[config.mk]
export PLATFORM = ihp-sg13g2
export DESIGN_NAME = laser_cover_opt_flat
export DESIGN_NICKNAME = d
export VERILOG_FILES = /design/src/rtl/laser_cover_if.sv /design/src/rtl/laser_cover_opt.sv /design/src/flat_wrapper.sv
export SDC_FILE = /design/constraint.sdc
export NUM_CORES = 1
export LEC_CHECK = 0
export BUFFER_PORTS_ARGS = -buffer_cell sg13g2_buf_2
export CORE_UTILIZATION = 55
export DETAILED_ROUTE_END_ITERATION = 16
export PLACE_DENSITY_LB_ADDON = 0.25
export SLEW_MARGIN = 10
export SYNTH_ARGS = -nofsm -noshare
export SYNTH_HDL_FRONTEND = slang
export SYNTH_SLANG_ARGS = --single-unit
export TNS_END_PERCENT = 100
[constraint.sdc]
create_clock -name CLK -period 4.7 [get_ports CLK]
set_clock_uncertainty 0.1 [all_clocks]
set_input_delay 0.705 -clock CLK [delete_from_list [all_inputs] [get_ports CLK]]
set_output_delay 0.705 -clock CLK [all_outputs]
set_load 0.02 [all_outputs]
[src/rtl/laser_cover_if.sv]
// Point-input / result-output bundle for laser_cover_opt.
// COVER is carried only when LASER_COVER_OUT_EN is defined.
interface laser_cover_if #(
  parameter int unsigned NPTS = 40,
  parameter int unsigned CW   = 4
);
  logic          IN_VALID;
  logic [CW-1:0] X;
  logic [CW-1:0] Y;
  logic          BUSY;
  logic [CW-1:0] C1X;
  logic [CW-1:0] C1Y;
  logic [CW-1:0] C2X;
  logic [CW-1:0] C2Y;
  logic          DONE;
`ifdef LASER_COVER_OUT_EN
  logic [$clog2(NPTS+1)-1:0] COVER;

  modport master (output IN_VALID, X, Y,
                  input  BUSY, C1X, C1Y, C2X, C2Y, DONE, COVER);
  modport slave  (input  IN_VALID, X, Y,
                  output BUSY, C1X, C1Y, C2X, C2Y, DONE, COVER);
`else
  modport master (output IN_VALID, X, Y,
                  input  BUSY, C1X, C1Y, C2X, C2Y, DONE);
  modport slave  (input  IN_VALID, X, Y,
                  output BUSY, C1X, C1Y, C2X, C2Y, DONE);
`endif
endinterface

[src/rtl/laser_cover_opt.sv]
// Two-circle laser coverage optimiser: centroid seed, then alternating exhaustive raster scans.
// Optional COVER output enabled by LASER_COVER_OUT_EN.
module laser_cover_opt #(
  parameter int unsigned NPTS     = 40,
  parameter int unsigned CW       = 4,
  parameter int unsigned R2       = 16,
  parameter int unsigned MAX_PASS = 8
) (
  input logic          CLK,
  input logic          RST,
  laser_cover_if.slave bus
);
  localparam int unsigned IdxW  = $clog2(NPTS);
  localparam int unsigned AccW  = $clog2(NPTS + 1);
  localparam int unsigned SumW  = CW + $clog2(NPTS);
  localparam int unsigned CandW = 2 * CW;
  localparam int unsigned PassW = $clog2(MAX_PASS + 1);
  localparam int unsigned SqW   = 2 * CW;
  localparam int unsigned DW    = 2 * CW + 1;

  localparam logic [AccW-1:0]  LastRd   = AccW'(NPTS - 1);
  localparam logic [AccW-1:0]  EvalEnd  = AccW'(NPTS);
  localparam logic [CandW-1:0] LastCand = '1;
  localparam logic [PassW-1:0] LastPass = PassW'(MAX_PASS - 1);

  typedef enum logic [2:0] {StRead, StCent, StEval0, StScan1, StScan2, StOut} state_e;

  state_e           state_q, state_d;
  logic [AccW-1:0]  cnt_q, cnt_d;
  logic [CandW-1:0] cand_q, cand_d;
  logic [PassW-1:0] pass_q, pass_d;
  logic             improved_q, improved_d;
  logic [AccW-1:0]  acc_q, acc_d;
  logic [AccW-1:0]  best_q, best_d;
  logic [CW-1:0]    w1x_q, w1y_q, w2x_q, w2y_q;
  logic [CW-1:0]    w1x_d, w1y_d, w2x_d, w2y_d;
  logic [SumW-1:0]  sum_x_q, sum_y_q, sum_x_d, sum_y_d;
  logic [CW-1:0]    c1x_q, c1y_q, c2x_q, c2y_q;

  logic [CW-1:0]    pts_x_q [NPTS];
  logic [CW-1:0]    pts_y_q [NPTS];

  logic [IdxW-1:0]  pt_sel;
  logic [CW-1:0]    px, py, cand_x, cand_y, cent_x, cent_y;
  logic [CW-1:0]    e1x, e1y, e2x, e2y;
  logic             pt_hit, commit;

  // True absolute difference, no modular wrap.
  function automatic logic covers(input logic [CW-1:0] ax, ay, bx, by);
    logic [CW-1:0]  dx, dy;
    logic [SqW-1:0] dx2, dy2;
    logic [DW-1:0]  d2;
    dx  = (ax > bx) ? ax - bx : bx - ax;
    dy  = (ay > by) ? ay - by : by - ay;
    dx2 = SqW'(dx) * SqW'(dx);
    dy2 = SqW'(dy) * SqW'(dy);
    d2  = DW'(dx2) + DW'(dy2);
    return 32'(d2) <= R2;
  endfunction

  assign pt_sel = cnt_q[IdxW-1:0];
  assign px     = pts_x_q[pt_sel];
  assign py     = pts_y_q[pt_sel];
  assign cand_x = cand_q[CandW-1:CW];
  assign cand_y = cand_q[CW-1:0];
  assign cent_x = CW'(sum_x_q / SumW'(NPTS));
  assign cent_y = CW'(sum_y_q / SumW'(NPTS));

  // The scanned circle takes the candidate; the other stays at its working centre.
  always_comb begin
    e1x = w1x_q;
    e1y = w1y_q;
    e2x = w2x_q;
    e2y = w2y_q;
    if (state_q == StScan1) begin
      e1x = cand_x;
      e1y = cand_y;
    end
    if (state_q == StScan2) begin
      e2x = cand_x;
      e2y = cand_y;
    end
  end

  assign pt_hit = covers(px, py, e1x, e1y) | covers(px, py, e2x, e2y);

  always_comb begin
    state_d    = state_q;
    cnt_d      = cnt_q;
    cand_d     = cand_q;
    pass_d     = pass_q;
    improved_d = improved_q;
    acc_d      = acc_q;
    best_d     = best_q;
    w1x_d      = w1x_q;
    w1y_d      = w1y_q;
    w2x_d      = w2x_q;
    w2y_d      = w2y_q;
    sum_x_d    = sum_x_q;
    sum_y_d    = sum_y_q;
    commit     = 1'b0;
    unique case (state_q)
      StRead: begin
        if (bus.IN_VALID) begin
          sum_x_d = sum_x_q + SumW'(bus.X);
          sum_y_d = sum_y_q + SumW'(bus.Y);
          cnt_d   = cnt_q + 1'b1;
          if (cnt_q == LastRd) begin
            cnt_d   = '0;
            state_d = StCent;
          end
        end
      end
      StCent: begin
        w1x_d   = cent_x;
        w1y_d   = cent_y;
        w2x_d   = cent_x;
        w2y_d   = cent_y;
        cnt_d   = '0;
        acc_d   = '0;
        pass_d  = '0;
        state_d = StEval0;
      end
      StEval0, StScan1, StScan2: begin
        if (cnt_q != EvalEnd) begin
          acc_d = acc_q + AccW'(pt_hit);
          cnt_d = cnt_q + 1'b1;
        end else begin
          acc_d = '0;
          cnt_d = '0;
          if (state_q == StEval0) begin
            best_d     = acc_q;
            cand_d     = '0;
            improved_d = 1'b0;
            state_d    = StScan1;
          end else begin
            commit = (acc_q > best_q);
            if (commit) begin
              best_d     = acc_q;
              improved_d = 1'b1;
              if (state_q == StScan1) begin
                w1x_d = cand_x;
                w1y_d = cand_y;
              end else begin
                w2x_d = cand_x;
                w2y_d = cand_y;
              end
            end
            cand_d = cand_q + 1'b1;
            if (cand_q == LastCand) begin
              if (state_q == StScan1) begin
                state_d = StScan2;
              end else begin
                pass_d     = pass_q + 1'b1;
                improved_d = 1'b0;
                if (!(improved_q || commit) || pass_q == LastPass) state_d = StOut;
                else state_d = StScan1;
              end
            end
          end
        end
      end
      StOut: begin
        cnt_d   = '0;
        sum_x_d = '0;
        sum_y_d = '0;
        state_d = StRead;
      end
      default: state_d = StRead;
    endcase
  end

  always_ff @(posedge CLK) begin
    if (RST) begin
      state_q    <= StRead;
      cnt_q      <= '0;
      cand_q     <= '0;
      pass_q     <= '0;
      improved_q <= 1'b0;
      acc_q      <= '0;
      best_q     <= '0;
      w1x_q      <= '0;
      w1y_q      <= '0;
      w2x_q      <= '0;
      w2y_q      <= '0;
      sum_x_q    <= '0;
      sum_y_q    <= '0;
    end else begin
      state_q    <= state_d;
      cnt_q      <= cnt_d;
      cand_q     <= cand_d;
      pass_q     <= pass_d;
      improved_q <= improved_d;
      acc_q      <= acc_d;
      best_q     <= best_d;
      w1x_q      <= w1x_d;
      w1y_q      <= w1y_d;
      w2x_q      <= w2x_d;
      w2y_q      <= w2y_d;
      sum_x_q    <= sum_x_d;
      sum_y_q    <= sum_y_d;
    end
  end

  always_ff @(posedge CLK) begin
    if (!RST && state_q == StRead && bus.IN_VALID) begin
      pts_x_q[pt_sel] <= bus.X;
      pts_y_q[pt_sel] <= bus.Y;
    end
  end

  // Results are loaded on entry to OUT so they are valid alongside DONE.
  always_ff @(posedge CLK) begin
    if (RST) begin
      c1x_q <= '0;
      c1y_q <= '0;
      c2x_q <= '0;
      c2y_q <= '0;
    end else if (state_d == StOut) begin
      c1x_q <= w1x_d;
      c1y_q <= w1y_d;
      c2x_q <= w2x_d;
      c2y_q <= w2y_d;
    end
  end

`ifdef LASER_COVER_OUT_EN
  logic [AccW-1:0] cover_q;
  always_ff @(posedge CLK) begin
    if (RST) cover_q <= '0;
    else if (state_d == StOut) cover_q <= best_d;
  end
  assign bus.COVER = cover_q;
`endif

  assign bus.C1X  = c1x_q;
  assign bus.C1Y  = c1y_q;
  assign bus.C2X  = c2x_q;
  assign bus.C2Y  = c2y_q;
  assign bus.DONE = (state_q == StOut);
  assign bus.BUSY = (state_q != StRead);

endmodule

[src/flat_wrapper.sv]
// flat-port wrapper written by rule: the top's interface ports become plain ports
module laser_cover_opt_flat 
#(
  parameter int unsigned NPTS     = 40,
  parameter int unsigned CW       = 4,
  parameter int unsigned R2       = 16,
  parameter int unsigned MAX_PASS = 8
)
  (CLK, RST, bus_IN_VALID, bus_X, bus_Y, bus_BUSY, bus_C1X, bus_C1Y, bus_C2X, bus_C2Y, bus_DONE);
  laser_cover_if #(.NPTS(NPTS), .CW(CW)) bus_i ();
  input logic CLK;
  input logic RST;
  input wire logic [$bits(bus_i.IN_VALID)-1:0] bus_IN_VALID;
  input wire logic [$bits(bus_i.X)-1:0] bus_X;
  input wire logic [$bits(bus_i.Y)-1:0] bus_Y;
  output wire logic [$bits(bus_i.BUSY)-1:0] bus_BUSY;
  output wire logic [$bits(bus_i.C1X)-1:0] bus_C1X;
  output wire logic [$bits(bus_i.C1Y)-1:0] bus_C1Y;
  output wire logic [$bits(bus_i.C2X)-1:0] bus_C2X;
  output wire logic [$bits(bus_i.C2Y)-1:0] bus_C2Y;
  output wire logic [$bits(bus_i.DONE)-1:0] bus_DONE;
  assign bus_i.IN_VALID = bus_IN_VALID;
  assign bus_i.X = bus_X;
  assign bus_i.Y = bus_Y;
  assign bus_BUSY = bus_i.BUSY;
  assign bus_C1X = bus_i.C1X;
  assign bus_C1Y = bus_i.C1Y;
  assign bus_C2X = bus_i.C2X;
  assign bus_C2Y = bus_i.C2Y;
  assign bus_DONE = bus_i.DONE;
  laser_cover_opt #(.NPTS(NPTS), .CW(CW), .R2(R2), .MAX_PASS(MAX_PASS)) u_core (.CLK(CLK), .RST(RST), .bus(bus_i));
endmodule
# After elaboration in Yosys (flattened, before gate mapping)
# Memories as Yosys holds them, arrays and structs flattened. A register that Yosys moved wholly into a read port is not among the register bits.
# Index checks and enable logic that the tools add are counted.
# word_totals
ram_bits	320
register_bits	86
wordCells	146
latchBits	0
romBits	0
out_inout_bits	18
memories	2
# classes
order_cmp	7
eq_ne	15
n_mux	62
n_bitwise	2
shifts	0
add_sub_neg	16
n_reduce_logical	19
n_mul	4
div	2
# memory_table
memory	depth	width	rd	rd_clocked_by_memory_dff	wr	line	rtl
u_core.pts_x_q	40	4	1	1	1	laser_cover_opt.sv:40	logic [CW-1:0] pts_x_q [NPTS];
u_core.pts_y_q	40	4	1	1	1	laser_cover_opt.sv:41	logic [CW-1:0] pts_y_q [NPTS];
# ops
op	count
$mux W4	26
$mux W6	10
$pmux W10 S2	2
$pmux W4 S2	5
$mul A4 B4 Y8	4
$sub A4 B4 Y4	8
$mux W3	7
$add A10 B4 Y10	2
$div A10 B6 Y10 const B	2
$mux W10	2
$add A8 B8 Y9	2
$le A9 B5 Y1 const B	2
$pmux W6 S3	1
$gt A4 B4 Y1	4
$pmux W6 S2	1
$eq A3 B3 Y1 const B	3
$pmux W3 S3	1
$add A8 B1 Y8 const B	1
$eq A8 B8 Y1 const B	1
$mux W8	1
$ne A2 B2 Y1 const B	4
$add A6 B1 Y6	1
$add A6 B1 Y6 const B	1
$eq A3 B2 Y1 const B	2
other kinds (21)	34

# Longest topological paths before layout
# Gate-level depths: netlist (run 1).
# logic_depth
ltp_word	11
mapped_depth	33

# Least setup slack after synthesis (run 1)
# Ideal clock, no wire load.
# synth_path
path_kind	register to register
from	register (tool-made name)
to	register u_core.acc_q[4]
stages_incl_launch_ff	29
required_ps	4481
arrival_time_ps	3569
n_path_buf	8
slack_ps	912
synth_period_minus_slack_ps	3788
cell_sequence	dfrbpq_1 > buf_8 > buf_16 > buf_16 > mux2_1 > mux4_1 > nor2_2 > or4_1 > buf_4 > a221oi_1 > and3_1 > buf_2 > a221oi_1 > or4_1 > buf_4 > nor3_2 > xnor2_1 > xnor2_1 > xnor2_1 > xnor2_1 > a21o_1 > buf_1 > nor2_1 > or4_1 > a221oi_1 > o21ai_1 > buf_4 > or4_1 > nand3_1
# synth_lines
element	line	rtl
end signal: assignment	laser_cover_opt.sv:180	acc_q <= '0;
end signal: assignment	laser_cover_opt.sv:194	acc_q <= acc_d;
end: declaration	laser_cover_opt.sv:33	logic [AccW-1:0] acc_q, acc_d;

==> summary.txt, run 1 <==
=================================================================================
Top cells by count, synth                                            sg13g2_mux2_1, sg13g2_dfrbpq_1, sg13g2_nor2_1, sg13g2_buf_1, sg13g2_nand2_1
Inserted Clock Buffers                                                         61
Yosys top cell by area                                               sg13g2_dfrbpq_1
Count of TritonRoute iterations in the first routing pass                       6
Root buffer selected by CTS                                          sg13g2_buf_16
Final cell count without fillers                                             2894
Leading cell types by total area after synthesis                     sg13g2_dfrbpq_1, sg13g2_mux2_1, sg13g2_nor2_1
Max Cap Violations                                                              0
Routed length on Metal2                                                   45.5 mm
Number of placement rows                                                       75
Most frequently used cell type in the post-synthesis netlist         sg13g2_mux2_1
Critical path fanouts, max                                                      8
Fmax achieved                                                           0.222 GHz
PwrDens                                                                194 mW/mm2
Leakage power                                                             2240 nW
Skew-Pair Late Insertion Delay                                            0.29 ns
Clock-pin slew on the worst setup and hold paths                          0.02 ns
Routed length on Metal3                                                   37.7 mm
Worst min-delay path startpoint                                      u_core.bus.C1Y[3]
Wire length of the first global-routing pass                               134 mm
Register area share after synthesis                                         0.448
Clock tree from TritonCTS                                                   built
Sink Count                                                                    412
Kind of critical path                                                flop to flop
Overall via count from detail_route                                         18800
I/O pin cnt                                                                    29
Post-Syn Instances                                                           2495
Number of antenna violations at the first check in global routing               0
Fin crit period                                                           4.50 ns
Flop and latch count out of synthesis                                         412
Vias in the first global route                                              19000
1st-iter DRT viols                                                           1168
Slew @ Worst Pin                                                         0.828 ns
CORE AREA                                                              0.0810 mm2
HPWL after detailed placement                                             67.0 mm
Number of fill cells                                                         3953
Count of nets left with antenna violations after detail routing                 0
Nets                                                                         2902
Final number of setup-violating endpoints                                       0
Total Die Area                                                          0.103 mm2
Worst hold margin                                                        0.211 ns
Max Transition Viols Final                                                      0
Kind of end point of the critical path                                       flop
Effective utilization at floorplan                                          0.556
Setup crit start kind                                                        flop
Number of vias per cell after detailed routing                               6.50
Drt drc                                                                         0
Number of tap instances                                                         0
Maximum vdd ir drop                                                       3.91 mV
Final worst path period share                                               0.958
Clock Tree Buf Depth                                                            3
Final hold viol count                                                           0
Result of the run                                                    complete, no violations
Die X-Extent                                                               321 um
Cell total after placement                                                   2818
Type of the most critical hold path                                  flop to flop
Max-fanout violation count                                                      0
Synthesis-to-finish area growth                                             10.9%
Routed wire length on Metal4                                              3.80 mm
Cell mode on critical path                                           sg13g2_a221oi_1
Flop-to-flop setup slack                                                  0.20 ns
Delay-heaviest family, CP                                            simple AND/OR/NAND/NOR gates
Number of port buffers                                                         28
Global-route total usage across every layer                                 0.109
Pin count of the biggest net entering global routing                            9
Share of post-route cells with drive strength above 1                      0.0543
Crit path buf inv count                                                         7
# H-tree levels                                                                 3
Antenna Diode Count                                                             0
Yosys warns                                                                     1
Detail-routed net length per standard cell                                30.1 um
Max-slew headroom                                                           0.670
Die span in y                                                              321 um
Overflow left after global routing                                              0
Portion of synthesized cell area occupied by the leading cell type          0.448
Total routed wirelength                                                   87.0 mm
Gpl congestion                                                              0.508
Crit-path max cell delay                                                  0.26 ns
Cell with the largest stage delay on the worst path                  sg13g2_a221oi_1
Top FF cell, synth                                                   sg13g2_dfrbpq_1
Post-Synthesis Cell Area                                               0.0450 mm2
Mean instance size in the synthesized netlist                            18.0 um2
WP data required                                                          4.77 ns
Post-synth cell types                                                          37
Data arrival time of the worst path                                       4.57 ns
=================================================================================
==> registers in the layout, summed over array words and instances, names as in the netlist, named ones only <==
register,flops
u_core.sum_x_q,10
u_core.improved_q,1
u_core.cand_q,8
u_core.w1x_q,4
u_core.w1y_q,4
u_core.w2y_q,4
u_core.cnt_q,6
u_core.pts_y_q,160
u_core.w2x_q,4
u_core.bus.C2X,4
u_core.bus.C1Y,4
u_core.pass_q,4
u_core.bus.C2Y,4
u_core.best_q,6
u_core.bus.C1X,4
u_core.state_q,3
u_core.sum_y_q,10
u_core.acc_q,6
u_core.pts_x_q,160
==> through the flow <==
step                      worst slack [ns]  total power [W]  TNS [ns]  area [um2]   util
after floorplan                      0.912          0.00634         0       48000      -
after global placement               0.153          0.00652         0       46800  0.578
after detailed placement           -0.0591          0.00658    -0.201       46800  0.578
after CTS                           0.0274          0.00961         0       49700  0.614
after global routing               -0.0174          0.00998   -0.0174       49900  0.616
final                                0.198          0.00969         0       49900  0.616
==> worst register-to-register path: stages (launching register included) <==
cell,delay [ns]
sg13g2_dfrbpq_2,0.24
sg13g2_buf_2,0.15
sg13g2_buf_8,0.11
sg13g2_buf_1,0.19
sg13g2_mux2_1,0.17
sg13g2_nor2_1,0.05
sg13g2_nor4_1,0.23
sg13g2_nor4_2,0.12
sg13g2_buf_4,0.12
sg13g2_a221oi_1,0.26
sg13g2_a21oi_2,0.12
sg13g2_a221oi_1,0.21
sg13g2_buf_1,0.13
sg13g2_a21oi_1,0.09
sg13g2_a221oi_1,0.22
sg13g2_or3_1,0.18
sg13g2_a21o_1,0.15
sg13g2_and4_1,0.23
sg13g2_or3_1,0.12
sg13g2_and2_1,0.12
sg13g2_xor2_1,0.16
sg13g2_mux2_1,0.19
sg13g2_a221oi_1,0.09
sg13g2_buf_2,0.13
sg13g2_o21ai_1,0.10
sg13g2_buf_2,0.14
sg13g2_or4_1,0.20
sg13g2_nand3_1,0.05
==> path summary, 6_finish.rpt <==
kind                       end  cells after the start
max            u_core.acc_q[4]                     27
max reg2reg    u_core.acc_q[4]                     27
min          u_core.bus.C1Y[3]                      2
min reg2reg  u_core.bus.C1Y[3]                      2
==> repair_timing <==
item                       CTS  global route
hold buffers                 0             0
pin swaps                    0            12
setup endpoints to repair    4             6
setup buffers                0            10
gates resized for setup      1            22
==> logic make-up (layout without fill, tap and decap cells) <==
kind of cell / count (synthesis) / count (layout) / share of synthesized area
AND/OR/NAND/NOR: 782 / 782 / 0.150
multiplexers: 498 / 498 / 0.222
flip-flops: 412 / 412 / 0.448
AO/OA/AOI/OAI: 392 / 392 / 0.0899
buffers and inverters: 350 / 338 / 0.0711
XOR/XNOR: 60 / 60 / 0.0193
other: 1 / 412 / 0.000161
==> per-layer routing <==
metal | track usage | vias up | part of all wire
Metal5 | 0 | - | 0.00033
Metal4 | 0.00430 | 7 | 0.044
Metal3 | 0.169 | 604 | 0.43
Metal2 | 0.272 | 8796 | 0.52
Metal1 | - | 9417 | -
==> layout by cell type, fill, tap and decap left out, types with 55 or more instances in the layout <==
master / netlist / final
sg13g2_mux2_1: 451 / 451
sg13g2_tiehi: 1 / 412
sg13g2_dfrbpq_1: 412 / 411
sg13g2_nor2_1: 255 / 254
sg13g2_buf_1: 216 / 178
sg13g2_nand2_1: 155 / 153
sg13g2_o21ai_1: 133 / 133
sg13g2_a21oi_1: 133 / 132
sg13g2_buf_16: 5 / 65
sg13g2_nor3_1: 55 / 55
==> power breakdown <==
group | internal, W | total (W) | switching [W]
combinational | 0.000727 | 0.00172 | 0.000997
clock | 0.00201 | 0.00306 | 0.00104
sequential | 0.00487 | 0.00491 | 0.0000356
total | 0.00761 | 0.00969 | 0.00208
==> area by class of cell <==
type	count	area (um2)	share of cell area
multi-input cells	1732	21700	0.435
flip-flops and latches	412	20200	0.404
tie cells	412	2990	0.0599
clock buffers	65	2950	0.0591
repair buffers	237	1890	0.0378
inverters	35	191	0.00382
clock inverters	1	10.9	0.000218
Note: power is estimated with default switching activity, not from simulation.
==> inputs of run 2 (changes only) <==
--- a/config.mk
+++ b/config.mk
@@ -5,7 +5,9 @@
 export SDC_FILE = /design/constraint.sdc
 export NUM_CORES = 1
 export LEC_CHECK = 0
+export ABC_AREA = 1
 export BUFFER_PORTS_ARGS = -buffer_cell sg13g2_buf_2
+export CORE_MARGIN = 17
 export CORE_UTILIZATION = 55
 export DETAILED_ROUTE_END_ITERATION = 16
 export PLACE_DENSITY_LB_ADDON = 0.25
==> run 2 against run 1 <==
Against the previous run: fmax shrank 3.0%; sequential cell count is the same; non-clock buffer count increased by 137; critical path type unchanged; largest power group unchanged.
==> summary.txt, run 2 <==
====================================================================================
Wire length of the first global-routing pass                                  138 mm
Antenna Diode Count                                                                0
Type of the most critical hold path                                     flop to flop
Clock Tree Buf Depth                                                               3
Global-route total usage across every layer                                    0.114
CTS hold repair buffers                                                            0
Number of antenna violations at the first check in global routing                  0
Top Registers                                                           u_core.pts_x_q x160, u_core.pts_y_q x160
Number of tap instances                                                            0
Top FF cell, synth                                                      sg13g2_dfrbpq_1
Number of vias per cell after detailed routing                                  5.86
Most frequently used cell type in the post-synthesis netlist            sg13g2_nand2_1
Clock-pin slew on the worst setup and hold paths                             0.03 ns
Total routed wirelength                                                      88.0 mm
Final hold viol count                                                              0
Synthesis-to-finish area growth                                                14.1%
Crit-path max cell delay                                                     0.20 ns
Overall via count from detail_route                                            21700
PwrDens                                                                   194 mW/mm2
Kind of end point of the critical path                                          flop
Die X-Extent                                                                  316 um
Number of placement rows                                                          74
Clock tree from TritonCTS                                                      built
Hold Path Depth                                                                    2
Data arrival time of the worst path                                          4.71 ns
Leading cell types in the layout, fill and taps excluded                sg13g2_nand2_1, sg13g2_o21ai_1, sg13g2_tiehi, sg13g2_dfrbpq_1, sg13g2_buf_1
RSZ-0062 raised after global routing                                            true
Total Die Area                                                             0.100 mm2
Parity-gate share of the synthesized area counting xor and xnor cells         0.0109
Register area share after synthesis                                            0.460
Portion of netlist area occupied by mux cells                               0.000828
Die span in y                                                                 316 um
Effective utilization at floorplan                                             0.556
Post-Synthesis Cell Area                                                  0.0438 mm2
Sw power                                                                   0.00217 W
Combinational cell fraction of total power                                     0.175
Internal Power                                                             0.00751 W
Max-slew headroom                                                              0.633
Worst hold margin                                                           0.185 ns
Cell mode on critical path                                              sg13g2_nand3_1
Sequential group share of total power                                          0.506
Sink Count                                                                       412
Depth of the worst register-to-register path                                      46
Final number of setup-violating endpoints                                          0
Mean instance size in the synthesized netlist                               14.1 um2
Endpoint of the worst-slack reg-to-reg timing path                      u_core.acc_q[5]
Fraction of the mapped netlist area in simple logic gates                      0.281
I/O pin cnt                                                                       29
Post-synth cell types                                                             38
Leakage power                                                                2050 nW
Relative contribution of the clock network to total power                      0.318
Max Transition Viols Final                                                         0
Fraction of power spent switching nets                                         0.224
CORE AREA                                                                 0.0788 mm2
Final worst path period share                                                  0.988
Vias in the first global route                                                 21200
Yosys warns                                                                        1
Post-synthesis compound-gate area fraction                                     0.142
Setup crit start kind                                                           flop
Hold EP                                                                 u_core.pts_x_q[25][1]
Critical path fanouts, max                                                         7
Maximum vdd ir drop                                                          8.88 mV
Number of port buffers                                                            28
Max Cap Violations                                                                 0
Gpl congestion                                                                 0.503
HPWL after detailed placement                                                68.1 mm
Pin count of the biggest net entering global routing                               9
Count of nets left with antenna violations after detail routing                    0
Cell with the largest stage delay on the worst path                     sg13g2_dfrbpq_2
Leading cell types by total area after synthesis                        sg13g2_dfrbpq_1, sg13g2_nand2_1, sg13g2_o21ai_1
Post-Syn Instances                                                              3099
Number of fill cells                                                            4121
Flop-to-flop setup slack                                                     0.06 ns
# H-tree levels                                                                    3
WP data required                                                             4.76 ns
Share of post-route cells with drive strength above 1                         0.0914
Fmax achieved                                                              0.215 GHz
Flop and latch count out of synthesis                                            412
Portion of synthesized cell area occupied by the leading cell type             0.460
Drt drc                                                                            0
Detail-routed net length per standard cell                                   23.7 um
Result of the run                                                       complete, no violations
Slew @ Worst Pin                                                            0.921 ns
Kind of critical path                                                   flop to flop
Root buffer selected by CTS                                             sg13g2_buf_16
Yosys top cell by area                                                  sg13g2_dfrbpq_1
Overflow left after global routing                                                 0
Count of TritonRoute iterations in the first routing pass                          5
Nets                                                                            3719
Max-fanout violation count                                                         0
Largest family of logic cells by synthesized area                       simple AND/OR/NAND/NOR gates
1st-iter DRT viols                                                              1259
Worst min-delay path startpoint                                         u_core.pts_x_q[25][1]
Post-route setup TNS                                                            0 ns
Fin crit period                                                              4.64 ns
Skew-Pair Late Insertion Delay                                               0.29 ns
Top cells by count, synth                                               sg13g2_nand2_1, sg13g2_o21ai_1, sg13g2_dfrbpq_1, sg13g2_nand3_1, sg13g2_inv_1
Leading cell type in the layout, fill and taps excluded                 sg13g2_nand2_1
Inserted Clock Buffers                                                            61
====================================================================================
[run 2: cell count changes in the layout (fill, tap and decap cells not counted), sizes merged, moves of 43 or more]
cell and change:
nor2 -43, mux4 -47, inv +227, o21ai +312, buf +137, nand2b +71
mux2 -449, nand2 +607, nand3 +218
[run 2: how the worst max path moves through the flow]
stage / depth (start not counted) / startpoint / to / slack (ns)
after floorplan: 43 / flop / u_core.acc_q[5] / 1.0
after global placement: 44 / flop / u_core.acc_q[5] / 0.1
after detailed placement: 42 / flop / u_core.acc_q[5] / -0.25
after global routing: 46 / flop / u_core.acc_q[5] / -0.32
after CTS: 45 / flop / u_core.acc_q[5] / 0.1
final: 46 / flop / u_core.acc_q[5] / 0.06
[run 2: critical path, delay by kind of cell (launching register included)]
kind            cells  cell delay (ns)
buf+inv            10             0.88
xor+xnor            2             0.28
simple gates       31             2.80
flops               1             0.20
compound gates      3             0.27
[run 2: logic make-up (layout without fill, tap and decap cells)]
kind of cell	Yosys count	count (layout)
flops	412	412
compound gates	664	664
other cells	1	412
xor+xnor	33	33
mux	2	2
simple gates	1486	1486
buf+inv	501	702
[run 2: final cells by class]
class | count | area (um2) | area share
sequential | 412 | 20200 | 0.404
tie | 412 | 2990 | 0.0598
inverter | 262 | 1500 | 0.0300
multi-input combinational | 2185 | 19100 | 0.382
timing repair buffer | 374 | 3250 | 0.0650
clock inverter | 1 | 10.9 | 0.000218
clock buffer | 65 | 2950 | 0.0590
[run 2: layer usage]
layer	global-route usage	wire, um	up-vias
Metal1	-	-	11200
Metal2	0.276	44700	9909
Metal3	0.185	39500	666
Metal4	0.00273	3870	8
Metal5	0	27	-
[run 2: repair_timing]
action / 4_1_cts / 5_1_grt
resized for setup: 2 / 52
setup endpoints to repair: 4 / 6
setup buffers: 6 / 46
pin swaps: 2 / 53
[run 2: through the flow]
stage          power [W]  std cells  setup WS (ns)   util  area, um2
2_1_floorplan    0.00623       3510          0.998      -      46800
3_3_place_gp     0.00644       3591         0.0974  0.588      46300
3_5_place_dp     0.00650       3593         -0.247  0.588      46400
4_1_cts          0.00958       3665         0.0965  0.627      49400
5_1_grt           0.0100       3711         -0.318  0.634      50000
6_report         0.00968       3711         0.0570  0.634      50000
[run 2: power groups by stage]
stage / Combinational, W / Sequential, W / Clock, W
3_5_place_dp: 0.00156 / 0.00494 / 0
5_1_grt: 0.00189 / 0.00491 / 0.00323
2_1_floorplan: 0.00131 / 0.00492 / 0
3_3_place_gp: 0.00150 / 0.00494 / 0
4_1_cts: 0.00158 / 0.00490 / 0.00310
6_report: 0.00170 / 0.00490 / 0.00308
==> inputs of run 3 (changes only) <==
--- a/config.mk
+++ b/config.mk
@@ -11,6 +11,7 @@
 export CORE_UTILIZATION = 55
 export DETAILED_ROUTE_END_ITERATION = 16
 export PLACE_DENSITY_LB_ADDON = 0.25
+export RECOVER_POWER = 100
 export SLEW_MARGIN = 10
 export SYNTH_ARGS = -nofsm -noshare
 export SYNTH_HDL_FRONTEND = slang
==> run 3 against run 2 <==
Against the previous run: die area unchanged; utilization about the same; sequential power about the same; register-to-register slack about the same; hold slack about the same; total power about the same; first-iteration DRC count down 2.8%; count of clock-buffer cells in the layout unchanged; non-clock buffer count unchanged; highest routed layer unchanged.
==> summary.txt, run 3 (synthesized netlist as in run 2, its figures left out) <==
================================================================================
Critical path fanouts, max                                                     7
Number of antenna violations at the first check in global routing              0
Fin crit period                                                          4.64 ns
Cell with the largest stage delay on the worst path                 sg13g2_dfrbpq_2
Crit-path max cell delay                                                 0.20 ns
Count of TritonRoute iterations in the first routing pass                      5
Final hold viol count                                                          0
Slew @ Worst Pin                                                        0.973 ns
Clock Tree Buf Depth                                                           3
Top Registers                                                       u_core.pts_x_q x160, u_core.pts_y_q x160
PwrDens                                                               194 mW/mm2
Share of post-route cells with drive strength above 1                     0.0860
Number of vias per cell after detailed routing                              5.88
Clock tree from TritonCTS                                                  built
I/O pin cnt                                                                   29
Max-fanout violation count                                                     0
Effective utilization at floorplan                                         0.556
Vias in the first global route                                             21200
Number of tap instances                                                        0
CORE AREA                                                             0.0788 mm2
Inserted Clock Buffers                                                        61
Final number of setup-violating endpoints                                      0
Detail-routed net length per standard cell                               23.7 um
Number of fill cells                                                        4131
Max Cap Violations                                                             0
1st-iter DRT viols                                                          1224
Drt drc                                                                        0
Overflow left after global routing                                             0
Leading cell type in the layout, fill and taps excluded             sg13g2_nand2_1
Final cell count without fillers                                            3711
# H-tree levels                                                                3
Result of the run                                                   complete, no violations
Leakage power                                                            2050 nW
DP Worst Slack                                                         -0.247 ns
Root buffer selected by CTS                                         sg13g2_buf_16
Final worst path period share                                              0.987
Global-route total usage across every layer                                0.114
Type of the most critical hold path                                 flop to flop
Kind of critical path                                               flop to flop
Overall via count from detail_route                                        21800
Setup crit start kind                                                       flop
Fmax achieved                                                          0.215 GHz
Maximum vdd ir drop                                                      8.93 mV
Count of nets left with antenna violations after detail routing                0
Clock-pin slew on the worst setup and hold paths                         0.03 ns
Antenna Diode Count                                                            0
Nets                                                                        3719
Leading cell types in the layout, fill and taps excluded            sg13g2_nand2_1, sg13g2_o21ai_1, sg13g2_tiehi, sg13g2_dfrbpq_1, sg13g2_buf_1
Data arrival time of the worst path                                      4.70 ns
Max-slew headroom                                                          0.612
Kind of end point of the critical path                                      flop
Sink Count                                                                   412
Gpl congestion                                                             0.503
Setup WS post-layout                                                   0.0592 ns
Pin count of the biggest net entering global routing                           9
Post-route setup TNS                                                        0 ns
RSZ-0062 raised after global routing                                        true
Total routed wirelength                                                  88.0 mm
Skew-Pair Late Insertion Delay                                           0.29 ns
HPWL after detailed placement                                            68.1 mm
Cell mode on critical path                                          sg13g2_nand3_1
WP data required                                                         4.76 ns
Standard cell area after detailed placement                           0.0464 mm2
Die span in y                                                             316 um
Max Transition Viols Final                                                     0
Number of placement rows                                                      74
Number of port buffers                                                        28
Utilization after layout                                                   0.634
Wire length of the first global-routing pass                              138 mm
Area of all placed cells without fillers                              0.0500 mm2
Total Die Area                                                         0.100 mm2
Die X-Extent                                                              316 um
Synthesis-to-finish area growth                                            14.0%
Cell total after placement                                                  3593
================================================================================
## run 3: cell count changes in the layout (fill, tap and decap cells not counted)
cell          delta
sg13g2_buf_1    +20
sg13g2_buf_2    -20
## run 3: where the power goes
| part | internal (W) | switching [W] |
|---|---|---|
| clock network | 0.00201 | 0.00107 |
| logic | 0.000631 | 0.00107 |
| registers | 0.00487 | 0.0000353 |
| total | 0.00751 | 0.00217 |
## run 3: layer usage
layer	routed length, um	vias up	track usage
Metal4	3930	10	0.00273
Metal5	50	-	0
Metal3	39400	683	0.185
Metal1	-	11200	-
Metal2	44600	9943	0.276
## run 3: repair_timing
action	4_1_cts	5_1_grt
setup endpoints to repair	4	6
hold buffers	0	0
pin swaps	2	53
cloned	0	0
gates resized for setup	2	52
setup buffers	6	46
## run 3: critical path, delay by kind of cell, from the launching register on
family          cells  cell delay (ns)
flops               1             0.20
compound gates      3             0.27
xor+xnor            2             0.28
buf+inv            10             0.88
simple gates       31             2.80
## run 3: cell type report
type / instances / area [um2] / share of cell area
Inverter: 262 / 1500 / 0.0301
Clock buffer: 65 / 2950 / 0.0590
Clock inverter: 1 / 10.9 / 0.000218
Timing Repair Buffer: 374 / 3210 / 0.0643
Sequential cell: 412 / 20200 / 0.404
Tie cell: 412 / 2990 / 0.0598
Multi-Input combinational cell: 2185 / 19100 / 0.383
## run 3: through the flow
stage                     hold WS [ns]  power, W
after global placement           0.175   0.00644
after global routing             0.197    0.0100
after floorplan                  0.166   0.00623
final                            0.185   0.00968
after CTS                        0.187   0.00958
after detailed placement         0.179   0.00650
## run 3: worst paths after layout
path | end | cells after the start | slack, ns | start
max | u_core.acc_q[5] | 46 | 0.06 | flop
min | u_core.pts_x_q[25][1] | 2 | 0.19 | u_core.pts_x_q[25][1]
max reg2reg | u_core.acc_q[5] | 46 | 0.06 | flop
min reg2reg | u_core.pts_x_q[25][1] | 2 | 0.19 | u_core.pts_x_q[25][1]
